==> config.mk <==
export PLATFORM = ihp-sg13g2
export DESIGN_NAME = sysid_reader
export DESIGN_NICKNAME = d
export VERILOG_FILES = /design/src/rtl/sysid_pkg.sv /design/src/rtl/sysid_lat_pipe.sv /design/src/rtl/sysid_reader.sv
export SDC_FILE = /design/constraint.sdc
export NUM_CORES = 1
export LEC_CHECK = 0
export BUFFER_PORTS_ARGS = -buffer_cell sg13g2_buf_4
export CAP_MARGIN = 30
export CORE_UTILIZATION = 57
export DETAILED_ROUTE_END_ITERATION = 6
export PLACE_DENSITY = 0.88
export SLEW_MARGIN = 20
export SYNTH_ARGS = -nofsm -noshare
export SYNTH_HDL_FRONTEND = slang
export SYNTH_SLANG_ARGS = --single-unit
==> constraint.sdc <==
create_clock -name clk -period 3.2 [get_ports clk]
set_clock_uncertainty 0.2 [all_clocks]
set_input_delay 0.16 -clock clk [delete_from_list [all_inputs] [get_ports clk]]
set_output_delay 0.16 -clock clk [all_outputs]
set_load 0.05 [all_outputs]
==> src/rtl/sysid_pkg.sv <==
// Shared constants for the sysid reader: FSM state encoding, slave word
// addresses and the default expected ID/timestamp values.
package sysid_pkg;

    // FSM state encoding (plain constants so older tools can share it)
    localparam logic [2:0] ST_IDLE   = 3'd0;
    localparam logic [2:0] ST_REQ_ID = 3'd1;
    localparam logic [2:0] ST_LAT_ID = 3'd2;
    localparam logic [2:0] ST_REQ_TS = 3'd3;
    localparam logic [2:0] ST_LAT_TS = 3'd4;
    localparam logic [2:0] ST_FIN    = 3'd5;

    // Word addresses inside the sysid slave
    localparam logic ADDR_ID = 1'b0;
    localparam logic ADDR_TS = 1'b1;

    // Default expected contents of the sysid slave
    localparam logic [31:0] DEF_EXPECTED_ID = 32'h421EEA87;
    localparam logic [31:0] DEF_EXPECTED_TS = 32'h4C2131D2;

    // True in the states that drive a read request onto the bus
    function automatic logic is_req_state(input logic [2:0] st);
        return (st == ST_REQ_ID) || (st == ST_REQ_TS);
    endfunction

endpackage

==> src/rtl/sysid_lat_pipe.sv <==
// Read-latency tracker: delays the read-accept pulse by a fixed number of
// cycles so the reader knows exactly when readdata is valid.
module sysid_lat_pipe #(
    parameter int LATENCY = 1
) (
    input  logic clk,
    input  logic reset_n,
    input  logic accept,
    output logic capture
);

    if (LATENCY == 0) begin : g_lat0
        // Zero latency: data is valid in the accept cycle itself
        assign capture = accept;
    end else if (LATENCY == 1) begin : g_lat1
        logic vld;

        // Single-stage valid tracker
        always_ff @(posedge clk or negedge reset_n) begin
            if (!reset_n) vld <= 1'b0;
            else          vld <= accept;
        end

        assign capture = vld;
    end else begin : g_latn
        logic [LATENCY-1:0] vld;

        // Valid shift register; reset drops any read still in flight
        always_ff @(posedge clk or negedge reset_n) begin
            if (!reset_n) vld <= '0;
            else          vld <= {vld[LATENCY-2:0], accept};
        end

        assign capture = vld[LATENCY-1];
    end

endmodule

==> src/rtl/sysid_reader.sv <==
// Reads the system ID and build timestamp words from an Avalon-MM sysid
// slave, compares them with the expected values and reports the result.
module sysid_reader
    import sysid_pkg::*;
#(
    parameter logic [31:0] EXPECTED_ID    = DEF_EXPECTED_ID,
    parameter logic [31:0] EXPECTED_TS    = DEF_EXPECTED_TS,
    parameter int          READ_LATENCY   = 1,
    parameter int          TIMEOUT_CYCLES = 255
) (
    input  logic        clk,
    input  logic        reset_n,
    input  logic        start,
    output logic        master_address,
    output logic        master_read,
    input  logic        master_waitrequest,
    input  logic [31:0] master_readdata,
    output logic        busy,
    output logic        done,
    output logic        id_ok,
    output logic        ts_ok,
    output logic        timeout,
    output logic [31:0] id_value,
    output logic [31:0] ts_value
);

    // Last stall cycle before the read is abandoned
    localparam logic [15:0] STALL_LIMIT = 16'(TIMEOUT_CYCLES - 1);

    logic [2:0]  state;
    logic [2:0]  state_nxt;
    logic [15:0] stall_cnt;
    logic        in_req;
    logic        accept;
    logic        stall_hit;
    logic        capture;
    logic        capture_id;
    logic        capture_ts;

    assign in_req     = is_req_state(state);
    assign accept     = in_req && !master_waitrequest;
    assign stall_hit  = in_req && master_waitrequest && (stall_cnt == STALL_LIMIT);
    assign capture_id = capture && ((state == ST_REQ_ID) || (state == ST_LAT_ID));
    assign capture_ts = capture && ((state == ST_REQ_TS) || (state == ST_LAT_TS));

    // Bus and status outputs decode straight from the state register
    assign master_read    = in_req;
    assign master_address = (state == ST_REQ_TS) ? ADDR_TS : ADDR_ID;
    assign busy           = (state != ST_IDLE);
    assign done           = (state == ST_FIN);

    sysid_lat_pipe #(
        .LATENCY (READ_LATENCY)
    ) u_lat_pipe (
        .clk     (clk),
        .reset_n (reset_n),
        .accept  (accept),
        .capture (capture)
    );

    // Next-state logic; with zero latency capture arrives with the accept
    always_comb begin
        // NOTE: default assignment first so no path through the case infers a latch.
        state_nxt = state;
        case (state)
            ST_IDLE:   if (start) state_nxt = ST_REQ_ID;
            ST_REQ_ID: begin
                if (accept)         state_nxt = capture ? ST_REQ_TS : ST_LAT_ID;
                else if (stall_hit) state_nxt = ST_FIN;
            end
            ST_LAT_ID: if (capture) state_nxt = ST_REQ_TS;
            ST_REQ_TS: begin
                if (accept)         state_nxt = capture ? ST_FIN : ST_LAT_TS;
                else if (stall_hit) state_nxt = ST_FIN;
            end
            ST_LAT_TS: if (capture) state_nxt = ST_FIN;
            ST_FIN:    state_nxt = ST_IDLE;
            default:   state_nxt = ST_IDLE;
        endcase
    end

    // State register
    always_ff @(posedge clk or negedge reset_n) begin
        // NOTE: sequential state uses non-blocking assignments so every flop samples pre-edge values.
        if (!reset_n) state <= ST_IDLE;
        else          state <= state_nxt;
    end

    // Stall counter: zero outside a request and on accept, so each read starts fresh
    always_ff @(posedge clk or negedge reset_n) begin
        if (!reset_n)                           stall_cnt <= '0;
        else if (!in_req || !master_waitrequest) stall_cnt <= '0;
        else                                    stall_cnt <= stall_cnt + 16'd1;
    end

    // Captured words and verdicts; cleared on start, held until the next start
    always_ff @(posedge clk or negedge reset_n) begin
        // NOTE: these are plain registers, not a memory, so they are reset like any other flop.
        if (!reset_n) begin
            id_ok    <= 1'b0;
            ts_ok    <= 1'b0;
            timeout  <= 1'b0;
            id_value <= '0;
            ts_value <= '0;
        end else begin
            if ((state == ST_IDLE) && start) begin
                id_ok    <= 1'b0;
                ts_ok    <= 1'b0;
                timeout  <= 1'b0;
                id_value <= '0;
                ts_value <= '0;
            end
            if (capture_id) begin
                id_value <= master_readdata;
                id_ok    <= (master_readdata == EXPECTED_ID);
            end
            if (capture_ts) begin
                ts_value <= master_readdata;
                ts_ok    <= (master_readdata == EXPECTED_TS);
            end
            if (stall_hit) begin
                timeout  <= 1'b1;
                ts_ok    <= 1'b0;
                ts_value <= '0;
                if (state == ST_REQ_ID) begin
                    id_ok    <= 1'b0;
                    id_value <= '0;
                end
            end
        end
    end

endmodule

Yosys cells after proc, flatten, opt, wreduce, memory -nomap -nowiden
Cells that the tools add are included. W data, S select, Z words.

Bits in registers: 87. Bits in latches: 0. Bits in writable memories: 0. Bits in read-only memories: 0. Input bits: 36. Output and inout bits: 71. Memories: 0.

Add/subtract/negate cells: 1. Multipliers: 0. Divide/modulo/power cells: 0. Order comparisons: 0. Equal/unequal tests: 11. Shift operators: 0. Multiplexer cells: 26. Bitwise logic cells: 0. Reductions and logical operators: 17.

Operators with widths (number): $mux W32 (7); $eq A32 B31 Y1 const B (2); $mux W3 (6); $add A16 B1 Y16 const B (1); $eq A16 B8 Y1 const B (1); $mux W16 (1); $pmux W3 S5 (1); $mux W1 (11); $eq A3 B2 Y1 const B (2); $eq A3 B3 Y1 const B (2); $logic_and A1 B1 Y1 (6); $reduce_bool A3 Y1 (2); $logic_or A1 B1 Y1 (4); $ne A2 B1 Y1 const B (2); $eq A3 B1 Y1 const B (1); $logic_not A3 Y1 (1); $reduce_and A3 Y1 (1); $logic_not A1 Y1 (2); $ne A2 B2 Y1 const B (1); $reduce_bool A2 Y1 (1).

Longest topological paths before layout
Gate-level depths: netlist of run 1.

Depth after elaboration: 7. Mapped depth: 8. Depth with buffers taken out: 6.

Modules after synthesis
A second synthesis of run 1 with hierarchy kept.

Cells, all modules: 401. Area total of the unflattened synthesis: 7093.0 um^2.

By module, submodules not included: sysid_reader (instances 1, cells an instance 400, area each 7044.0 um^2, seq. area each 4213.0 um^2); sysid_lat_pipe (instances 1, cells an instance 1, area each 49.0 um^2, seq. area each 49.0 um^2).

Least setup slack after synthesis of run 1
OpenSTA, ideal clock, no wires.

Path kind: register -> register. Start point: register state[0]. End point: register ts_value[0]. Setup time: 118 ps. Data arrival time: 1182 ps. Slack: 1700 ps. Stages on the path, launching flop included: 9. Path buffers: 2. Clock period less this slack: 1500 ps. Path through: dfrbpq_1 nand2b_1 inv_1 nand2_1 a221oi_1 buf_2 buf_2 and2_1 a21o_1.

Word-level cells in the longest chain between the ends: 5.

RTL lines: start: declaration (RTL line sysid_reader.sv:30) `logic [2:0] state;`; start signal: assignment (RTL line sysid_reader.sv:86) `else state <= state_nxt;`; $eq A3 B1 Y1 / $eq A3 B2 Y1 (equally long branches) (RTL line sysid_pkg.sv:23) `return (st == ST_REQ_ID) || (st == ST_REQ_TS);`; $logic_or A1 B1 Y1 * (RTL line sysid_pkg.sv:23); named net master_read (RTL line sysid_reader.sv:15) `output logic master_read,`; $logic_and A1 B1 Y1 * (2 in series) (RTL line sysid_reader.sv:42) `assign stall_hit = in_req && master_waitrequest && (stall_cnt == STALL_LIMIT);`; $reduce_bool A3 Y1 (no line) / $mux W32 (equally long branches); end signal: assignment (RTL line sysid_reader.sv:118) `ts_value <= master_readdata;`; end: declaration (RTL line sysid_reader.sv:24) `output logic [31:0] ts_value`.

Mark *: on every way through the listed nets, which the timed path passes. The rest lies on a longest branch. A chain may end at the register's enable or synchronous reset.

Worst setup path after layout of run 1
Start point: register state[2]. End point: register ts_value[5].

Word-level cells in the longest chain between the ends: 5.

RTL lines (RTL line): $eq A3 B2 Y1, or another cell as far along (sysid_pkg.sv:23, sysid_reader.sv:44); $logic_or A1 B1 Y1 (on tied branches) (sysid_reader.sv:44, sysid_pkg.sv:23); $logic_and A1 B1 Y1 (on tied branches) (sysid_reader.sv:44, sysid_reader.sv:42); $mux W32 / $logic_and A1 B1 Y1 (equally long branches) (sysid_reader.sv:117, sysid_reader.sv:42); $mux W32 / $reduce_bool A3 Y1 (equally long branches).

Parallel ways exist; a longest one is shown, timed or not.

==> summary.txt, run 1 <==
Status: finished, violations left
Violated checks: fanout limit
Avg WL per Cell: 33.8 um
Largest net degree at the start of global routing: 17
Wire length on Metal3: 7340 um
NumNets Final: 586
Die Y: 146 um
Largest cells by area after synthesis: dfrbpq_1, a21o_1, nor2_1
Clk slew on worst S/H paths: 0.04 ns
Synthesized area: 7060 sq um
Vias/cell: 6.85
Flop2flop setup slack: 0.88 ns
Antenna diodes: 0
Antenna-violating nets left: 0
Slew Limit Fails: 0
Max_cap viols: 0
PwrDens: 462 nW/um^2
Post-DP HPWL: 12300 um
Antenna violations before repair: 0
Number of synthesized register bits: 87
Unrepaired setup endpoints after global routing: no
Hold path depth: 1
Critical Path Source Type: register
Rows: 29
Syn Nets: 407
Worst VDD drop: 4.01 mV
Footprint of the multi-input gates: 2470 sq um
CTS tree: built
Reg2reg start: state[2]$_DFFE_PN0P_
Leak Pwr: 251 nW
Final period util: 0.726
Die X: 146 um
Synth Instances: 371
WL final: 18800 um
Core ar.: 12200 sq um
Total clock sinks: 87
Setup TNS: 0 ns
Syn_area_per_cell: 19.0 sq um
Worst EP arrival: 2.33 ns
Total CTS buffers: 17
Total GRT Usage: 0.122
# port buffers: 106
Area Growth Syn to Fin: 37.3%
Worst min path class: reg -> reg
# setup viols final: 0
Commonest cells in the synthesized netlist: dfrbpq_1, nor2_1, and2_1
Min-Delay Startpoint: ts_value[20]$_DFFE_PN0P_
Taps Inserted: 0
Crit end category: register
Register area share after synthesis: 0.604
Top Usage Layer GRT: Metal2
Drt first pass iters: 5
Initial drt markers: 493
Die area: 21400 sq um
H-tree levels: 4
Metal2 GRT Util: 0.335
Metal2 wire length: 9930 um
Tmin final: 2.32 ns
Register area: 4260 sq um
Cell Area, Placed: 8660 sq um
Number of I/O pins: 107
Worst-skew pair later-pin latency: 0.33 ns
Metal4 wire len: 1530 um
Worst-margin pin slew: 0.425 ns
Post-route DRC: 0
Metal3 GRT Util: 0.162
Tot Pwr: 4.47 mW
First-pass GRT wire length: 28700 um
Prevailing post-synth register cell: dfrbpq_1
Vias in the first global route: 3738
Worst-case clock buffer depth: 2
Fill cells: 406
Fmax: 431 MHz
R2r endpoint: ts_value[5]$_DFFE_PN0P_
Hold slack final: 0.114 ns
Synth area leader: dfrbpq_1
Gr ovfl total: 0
Final Hold Vio Count: 0
Syn. warnings: 1
Post-CTS Repair Setup Buffers: 0
Worst-path fanout max: 8
Starting Density: 0.581
Root Buffer: buf_4
Distinct cells, synth: 28
Top-count cell post-synth: dfrbpq_1
Req. time, crit path: 3.21 ns
Relative slew slack: 0.831
Reg2reg path depth: 9
Vias: 3816
Metal4 usage: 0.0127
Finished Cell Area: 9690 sq um
Crit Path Class: reg -> reg
Share of cells above drive strength 1: 0.224
Max-fanout violation count: 1
GP Congestion: 0.491
Top cell type's share of synthesized area: 0.604
Hold endpoint: ts_value[20]$_DFFE_PN0P_
metal layers:
layer | vias up | share of wire
Metal1 | 1733 | -
Metal2 | 1841 | 0.53
Metal3 | 232 | 0.39
Metal4 | 10 | 0.081
Metal5 | - | 0.0017
layout make-up:
type / instances / share of cell area
clock buffer: 17 / 0.0404
clock inverter: 9 / 0.00505
inverter: 18 / 0.0101
multi-input combinational: 244 / 0.255
sequential: 87 / 0.440
timing repair buffer: 182 / 0.249
cells by family after synthesis:
group | share of synthesized area
compound gates | 0.124
xor+xnor | 0.0308
buf+inv | 0.0460
flops | 0.604
mux | 0.00514
simple gates | 0.191
through the flow:
| stage | std cells | utilization | setup WS [ns] |
|---|---|---|---|
| after floorplan | 371 | - | 1.70 |
| after global placement | 495 | 0.713 | 1.21 |
| after detailed placement | 495 | 0.713 | 1.05 |
| after CTS | 557 | 0.797 | 1.01 |
| after global routing | 557 | 0.797 | 0.802 |
| final | 557 | 0.797 | 0.878 |
worst max path at each step:
stage | from | slack [ns] | endpoint
after floorplan | state[0]$_DFFE_PN0P_ | 1.70 | ts_value[0]$_DFFE_PN0P_
after global placement | state[2]$_DFFE_PN0P_ | 1.21 | ts_value[5]$_DFFE_PN0P_
after global routing | state[2]$_DFFE_PN0P_ | 0.80 | ts_value[5]$_DFFE_PN0P_
final | state[2]$_DFFE_PN0P_ | 0.88 | ts_value[5]$_DFFE_PN0P_
after CTS | state[2]$_DFFE_PN0P_ | 1.01 | ts_value[9]$_DFFE_PN0P_
after detailed placement | state[2]$_DFFE_PN0P_ | 1.05 | ts_value[9]$_DFFE_PN0P_
where the power goes:
part	internal [mW]	switching [mW]
Sequential	1.99	0.174
Clock	0.385	0.298
Combinational	0.585	1.04
Total	2.96	1.51
cell usage in the layout, fill, tap and decap left out:
cell type,count
a21o_1,33
a21oi_1,3
a221oi_1,2
a22oi_1,35
and2_1,36
and4_1,3
buf_1,40
buf_4,107
buf_8,16
dfrbpq_1,87
dlygate4sd3_1,36
inv_1,27
mux2_1,2
nand2_1,11
nand2b_1,4
nand3_1,5
nand3b_1,3
nand4_1,11
nor2_1,56
nor2b_1,2
nor3_1,4
nor3_2,2
nor4_1,10
o21ai_1,2
or2_1,3
or3_1,1
or4_1,1
xnor2_1,9
xor2_1,6
worst max-delay path, stage by stage (launching register included):
cell,delay [ns]
dfrbpq_1,0.21
buf_1,0.15
nand3b_1,0.29
nor4_1,0.33
a221oi_1,0.30
buf_1,0.17
buf_1,0.15
buf_1,0.15
and2_1,0.10
a21o_1,0.14
sequential cells by signal, indices dropped and copies added, names as in the netlist:
register            cells
ts_ok                   1
state                   3
stall_cnt              16
ts_value               32
u_lat_pipe.capture      1
timeout                 1
id_value               32
id_ok                   1
repair_timing:
action                                  4_1_cts  5_1_grt
resized for setup                             0        0
hold buffers                                 36        0
endpoints found under the hold margin        80        0
endpoints found under the setup margin        0        0
Power figures use the tool's default switching activity.
==> run 2: changes to the inputs <==
--- a/config.mk
+++ b/config.mk
@@ -7,9 +7,9 @@
 export LEC_CHECK = 0
 export BUFFER_PORTS_ARGS = -buffer_cell sg13g2_buf_4
 export CAP_MARGIN = 30
-export CORE_UTILIZATION = 57
+export CORE_UTILIZATION = 48
 export DETAILED_ROUTE_END_ITERATION = 6
-export PLACE_DENSITY = 0.88
+export PLACE_DENSITY = 0.79
 export SLEW_MARGIN = 20
 export SYNTH_ARGS = -nofsm -noshare
 export SYNTH_HDL_FRONTEND = slang
==> constraint.sdc (replaced) <==
create_clock -name clk -period 2 [get_ports clk]
set_clock_uncertainty 0.2 [all_clocks]
set_input_delay 0.1 -clock clk [delete_from_list [all_inputs] [get_ports clk]]
set_output_delay 0.1 -clock clk [all_outputs]
set_load 0.05 [all_outputs]
==> summary.txt, run 2 (same netlist as run 1, synthesis figures left out) <==
Taps Inserted: 0
# port buffers: 106
Drt first pass iters: 4
Largest regs: id_value x32, ts_value x32, stall_cnt x16
Final core occ: 0.690
Antenna-violating nets left: 0
Antenna diodes: 0
Max_cap viols: 0
Worst VDD drop: 10.6 mV
Metal4 usage: 0.00523
Post-CTS Repair Setup Buffers: 0
Metal2 GRT Util: 0.228
Post-CTS sizing: 0
Most frequent cells in the layout: buf_4, dfrbpq_1, nor2_1, buf_1
Area Growth Syn to Fin: 38.5%
Vias/cell: 6.21
Tmin final: 1.86 ns
Worst EP arrival: 1.87 ns
Max-fanout violation count: 1
NumNets Final: 593
Worst-path fanout max: 8
Antenna violations before repair: 0
Violated checks: fanout limit
Unrepaired setup endpoints after global routing: no
Finished Cell Area: 9780 sq um
Vias: 3501
Relative slew slack: 0.871
CP cell instances: nand3b_1, nor4_1, a221oi_1, buf_4, buf_2, and2_1, a21o_1
Worst Setup Slack, final: 0.141 ns
Slowest cell on the critical path: nor4_1
Non-filler instance count after layout: 564
Total CTS buffers: 17
Leak Pwr: 362 nW
Initial drt markers: 167
Vias in the first global route: 3708
Crit Path Class: reg -> reg
Die area: 24400 sq um
Status: finished, violations left
Fmax: 538 MHz
First-pass GRT wire length: 25400 um
Worst-skew pair later-pin latency: 0.33 ns
# setup viols final: 0
Die X: 156 um
Setup TNS: 0 ns
Crit end category: register
PwrDens: 721 nW/um^2
Number of I/O pins: 107
Post-CTS Hold Buffers: 36
Cells after DPL: 502
Final Hold Vio Count: 0
WL final: 16200 um
Commonest non-fill, non-tap cell in the layout: buf_4
Hold slack final: 0.0868 ns
Pre-CTS setup slack: 0.216 ns
Largest net degree at the start of global routing: 17
Tot Pwr: 7.06 mW
Gr ovfl total: 0
CP peak stage delay: 0.32 ns
CTS tree: built
Wire length on Metal3: 7040 um
Final period util: 0.930
Req. time, crit path: 2.01 ns
CP Buf/Inv Count: 2
H-tree levels: 4
Total clock sinks: 87
Starting Density: 0.498
Rows: 31
CP delay by family, top: simple AND/OR/NAND/NOR gates
Worst-margin pin slew: 0.325 ns
Worst-case clock buffer depth: 2
Fill cells: 618
Post-DP HPWL: 12100 um
Metal2 wire length: 8380 um
Total GRT Usage: 0.0916
GP Congestion: 0.468
Metal3 GRT Util: 0.143
Root Buffer: buf_4
Post-route DRC: 0
Worst min path class: in -> reg
Die Y: 156 um
Cell Area, Placed: 8750 sq um
Avg WL per Cell: 28.7 um
Core ar.: 14200 sq um
Critical Path Source Type: register
Metal4 wire len: 727 um
Clk slew on worst S/H paths: 0.03 ns
Share of cells above drive strength 1: 0.236
Top Usage Layer GRT: Metal2
Slew Limit Fails: 0
==> run 2: cell types whose count changed in the layout (fill, tap and decap cells not counted) <==
cell	before	now
buf_4	107	109
buf_1	40	39
buf_8	16	17
buf_2	0	5
==> run 2: path summary, 6_finish.rpt <==
path | startpoint | end | slack (ns) | cells past startpoint
max reg2reg | state[0]$_DFFE_PN0P_ | ts_value[20]$_DFFE_PN0P_ | 0.14 | 7
min reg2reg | timeout$_DFFE_PN0P_ | timeout$_DFFE_PN0P_ | 0.10 | 2
max in group asynchronous | reset_n | ts_value[27]$_DFFE_PN0P_ | 0.87 | 5
max | state[0]$_DFFE_PN0P_ | ts_value[20]$_DFFE_PN0P_ | 0.14 | 7
min in group asynchronous | reset_n | ts_value[31]$_DFFE_PN0P_ | 0.14 | 2
min | master_waitrequest | u_lat_pipe.capture$_DFF_PN0_ | 0.09 | 3
==> run 2: cell type report <==
cell class              instances  area [sq um]  area share
inverters                      18          98.0      0.0100
repair buffers                189          2510       0.256
clock inverters                 9          49.0     0.00501
multi-input cells             244          2470       0.253
flip-flops and latches         87          4260       0.436
clock buffers                  17           392      0.0401
==> run 2: tightest hold or removal path, stage by stage <==
cell and delay, ns:
dlygate4sd3_1 0.35, buf_4 0.10, nor2_1 0.04
==> run 2: layer usage <==
layer / share of wire / vias up
Metal3: 0.44 / 116
Metal4: 0.045 / 2
Metal1: - / 1732
Metal2: 0.52 / 1651
Metal5: 0.0017 / -
==> run 2: power by group <==
part           total (mW)  switching [mW]  internal [mW]
Clock                1.06           0.441          0.616
Combinational        2.56            1.59          0.969
Sequential           3.44           0.247           3.19
==> run 3: changes to the inputs <==
--- a/config.mk
+++ b/config.mk
@@ -5,11 +5,13 @@
 export SDC_FILE = /design/constraint.sdc
 export NUM_CORES = 1
 export LEC_CHECK = 0
-export BUFFER_PORTS_ARGS = -buffer_cell sg13g2_buf_4
+export ABC_AREA = 1
 export CAP_MARGIN = 30
-export CORE_UTILIZATION = 48
+export CORE_UTILIZATION = 55
 export DETAILED_ROUTE_END_ITERATION = 6
-export PLACE_DENSITY = 0.79
+export DONT_BUFFER_PORTS = 1
+export GPL_TIMING_DRIVEN = 0
+export PLACE_DENSITY = 0.78
 export SLEW_MARGIN = 20
 export SYNTH_ARGS = -nofsm -noshare
 export SYNTH_HDL_FRONTEND = slang
==> summary.txt, run 3 <==
Status: finished, violations left
Violated checks: fanout limit
Vias in the first global route: 3389
Avg WL per Cell: 32.2 um
Worst min path class: in -> reg
R2r endpoint: ts_value[31]$_DFFE_PN0P_
Sw power: 2.38 mW
Distinct cells, synth: 25
Slew Limit Fails: 0
Register area share after synthesis: 0.603
Drt first pass iters: 4
Syn Nets: 447
Rows: 29
Crit Path Class: reg -> reg
Top cell type's share of synthesized area: 0.603
CTS tree: built
Initial drt markers: 366
Final Hold Vio Count: 0
First-pass GRT wire length: 24500 um
Syn. warnings: 1
Most frequent cells in the layout: dfrbpq_1, inv_1, buf_1, nand2_1, dlygate4sd3_1
Sw Share: 0.360
Hold path depth: 3
WL final: 16200 um
Antenna violations before repair: 0
Relative slew slack: 0.732
Cells after DPL: 434
H-tree levels: 4
Unrepaired setup endpoints after global routing: no
Reg power frac: 0.648
Synthesized area: 7070 sq um
Hold endpoint: ts_value[22]$_DFFE_PN0P_
Worst-case clock buffer depth: 2
Final core occ: 0.683
Clk slew on worst S/H paths: 0.03 ns
Tot Pwr: 6.63 mW
Number of I/O pins: 107
Root Buffer: buf_4
Tmin final: 1.86 ns
Flop2flop setup slack: 0.14 ns
Fill cells: 539
Vias/cell: 6.93
Synth Instances: 411
# setup viols final: 0
Cell Area, Placed: 7240 sq um
Reg2reg start: state[0]$_DFFE_PN0P_
Vias: 3495
Internal power component: 4.24 mW
Worst VDD drop: 9.17 mV
Final period util: 0.931
Worst Setup Slack, final: 0.137 ns
Share of cells above drive strength 1: 0.0873
Hold slack final: 0.0949 ns
Non-filler instance count after layout: 504
Die area: 22000 sq um
Worst EP arrival: 1.88 ns
Top-count cell post-synth: dfrbpq_1
Max-fanout violation count: 2
Taps Inserted: 0
Power share of the clock group: 0.159
Max_cap viols: 0
Setup TNS: 0 ns
Min-Delay Startpoint: master_readdata[22]
Prevailing post-synth register cell: dfrbpq_1
Critical Path Source Type: register
Post-DP HPWL: 11700 um
Die X: 148 um
Reg2reg path depth: 11
Finished Cell Area: 8440 sq um
Commonest cells in the synthesized netlist: dfrbpq_1, inv_1, nand2_1
Antenna-violating nets left: 0
Number of synthesized register bits: 87
Comb power frac: 0.193
PwrDens: 785 nW/um^2
Metal2 wire length: 8220 um
Pre-CTS setup slack: -0.336 ns
Largest cells by area after synthesis: dfrbpq_1, a221oi_1, a21oi_1
Antenna diodes: 0
NumNets Final: 533
Synth area leader: dfrbpq_1
Req. time, crit path: 2.02 ns
Largest net degree at the start of global routing: 88
Commonest non-fill, non-tap cell in the layout: dfrbpq_1
Largest regs: id_value x32, ts_value x32, stall_cnt x16
Die Y: 148 um
Leak Pwr: 306 nW
Gr ovfl total: 0
Starting Density: 0.572
Area Growth Syn to Fin: 19.4%
GP Congestion: 0.527
# port buffers: 0
Total clock sinks: 87
Worst-path fanout max: 8
Worst-skew pair later-pin latency: 0.33 ns
Post-route DRC: 0
Core ar.: 12400 sq um
Syn_area_per_cell: 17.2 sq um
Total CTS buffers: 17
Metal4 wire len: 911 um
Worst-margin pin slew: 0.673 ns
Crit end category: register
Total GRT Usage: 0.101
Fmax: 537 MHz
Wire length on Metal3: 7090 um
[run 3: cell types whose count changed after synthesis, moves of 7 or more]
| cell | before | now |
|---|---|---|
| buf_1 | 9 | 21 |
| a22oi_1 | 35 | 1 |
| a21oi_1 | 3 | 36 |
| nor3_1 | 4 | 18 |
| a221oi_1 | 2 | 31 |
| inv_1 | 18 | 59 |
| nor2_1 | 56 | 33 |
| o21ai_1 | 2 | 36 |
| buf_2 | 10 | 1 |
| nand2_1 | 11 | 43 |
| xnor2_1 | 9 | 0 |
| a21o_1 | 33 | 2 |
| and2_1 | 36 | 1 |
| nand3_1 | 5 | 12 |
[run 3: power by group through the flow]
stage               Sequential [mW]  Combinational (mW)  Clock [mW]
detailed placement             4.33                1.12           0
floorplan                      4.18               0.800           0
CTS                            4.31                1.19        1.07
global route                   4.35                1.42        1.14
global placement               4.32               0.994           0
finish                         4.29                1.28        1.06
[run 3: logic make-up after synthesis]
kind of cell | after synthesis | share of synthesized area
AOI/OAI and AO/OA | 106 | 0.161
xor gates and xnor gates | 1 | 0.00205
buffers and inverters | 82 | 0.0693
DFF | 87 | 0.603
and+or+nand+nor | 135 | 0.164
[run 3: area by class of cell]
type	instances	area, sq um	area share
clock buffers	17	392	0.0464
multi-input cells	242	2340	0.278
clock inverters	9	49.0	0.00580
flip-flops and latches	87	4260	0.505
plain buffers	22	161	0.0191
inverters	60	330	0.0391
repair buffers	67	900	0.107
[run 3: worst max path at each step]
stage	start	to	cells past startpoint
2_1_floorplan	state[0]$_DFFE_PN0P_	ts_value[0]$_DFFE_PN0P_	9
4_1_cts	state[0]$_DFFE_PN0P_	ts_value[12]$_DFFE_PN0P_	10
3_5_place_dp	state[0]$_DFFE_PN0P_	ts_value[5]$_DFFE_PN0P_	11
5_1_grt	state[0]$_DFFE_PN0P_	ts_value[3]$_DFFE_PN0P_	11
3_3_place_gp	state[0]$_DFFE_PN0P_	ts_value[0]$_DFFE_PN0P_	9
6_report	state[0]$_DFFE_PN0P_	ts_value[31]$_DFFE_PN0P_	11
[run 3: what timing repair did]
| item | CTS | global route |
|---|---|---|
| endpoints found under the setup margin | 63 | 55 |
| setup buffers | 1 | 4 |
| hold buffers | 37 | 3 |
| hold endpoints to repair | 165 | 88 |
| gates resized for setup | 5 | 9 |
| pin swaps | 2 | 4 |
[run 3: worst max-delay path, stage by stage (launching register included)]
cell and delay, ns:
dfrbpq_2 0.21, inv_1 0.07, nor2_2 0.23, inv_2 0.11
nor2_2 0.23, nor2_2 0.10, nor2_2 0.10, nor3_2 0.10
buf_1 0.13, buf_2 0.15, nand2_1 0.06, o21ai_1 0.05
[run 3: per-layer routing]
layer / global-route usage / vias to the layer above / share of wire
Metal5: 0 / - / 0.00043
Metal4: 0.00252 / 2 / 0.056
Metal3: 0.153 / 176 / 0.44
Metal2: 0.262 / 1637 / 0.51
Metal1: - / 1680 / -
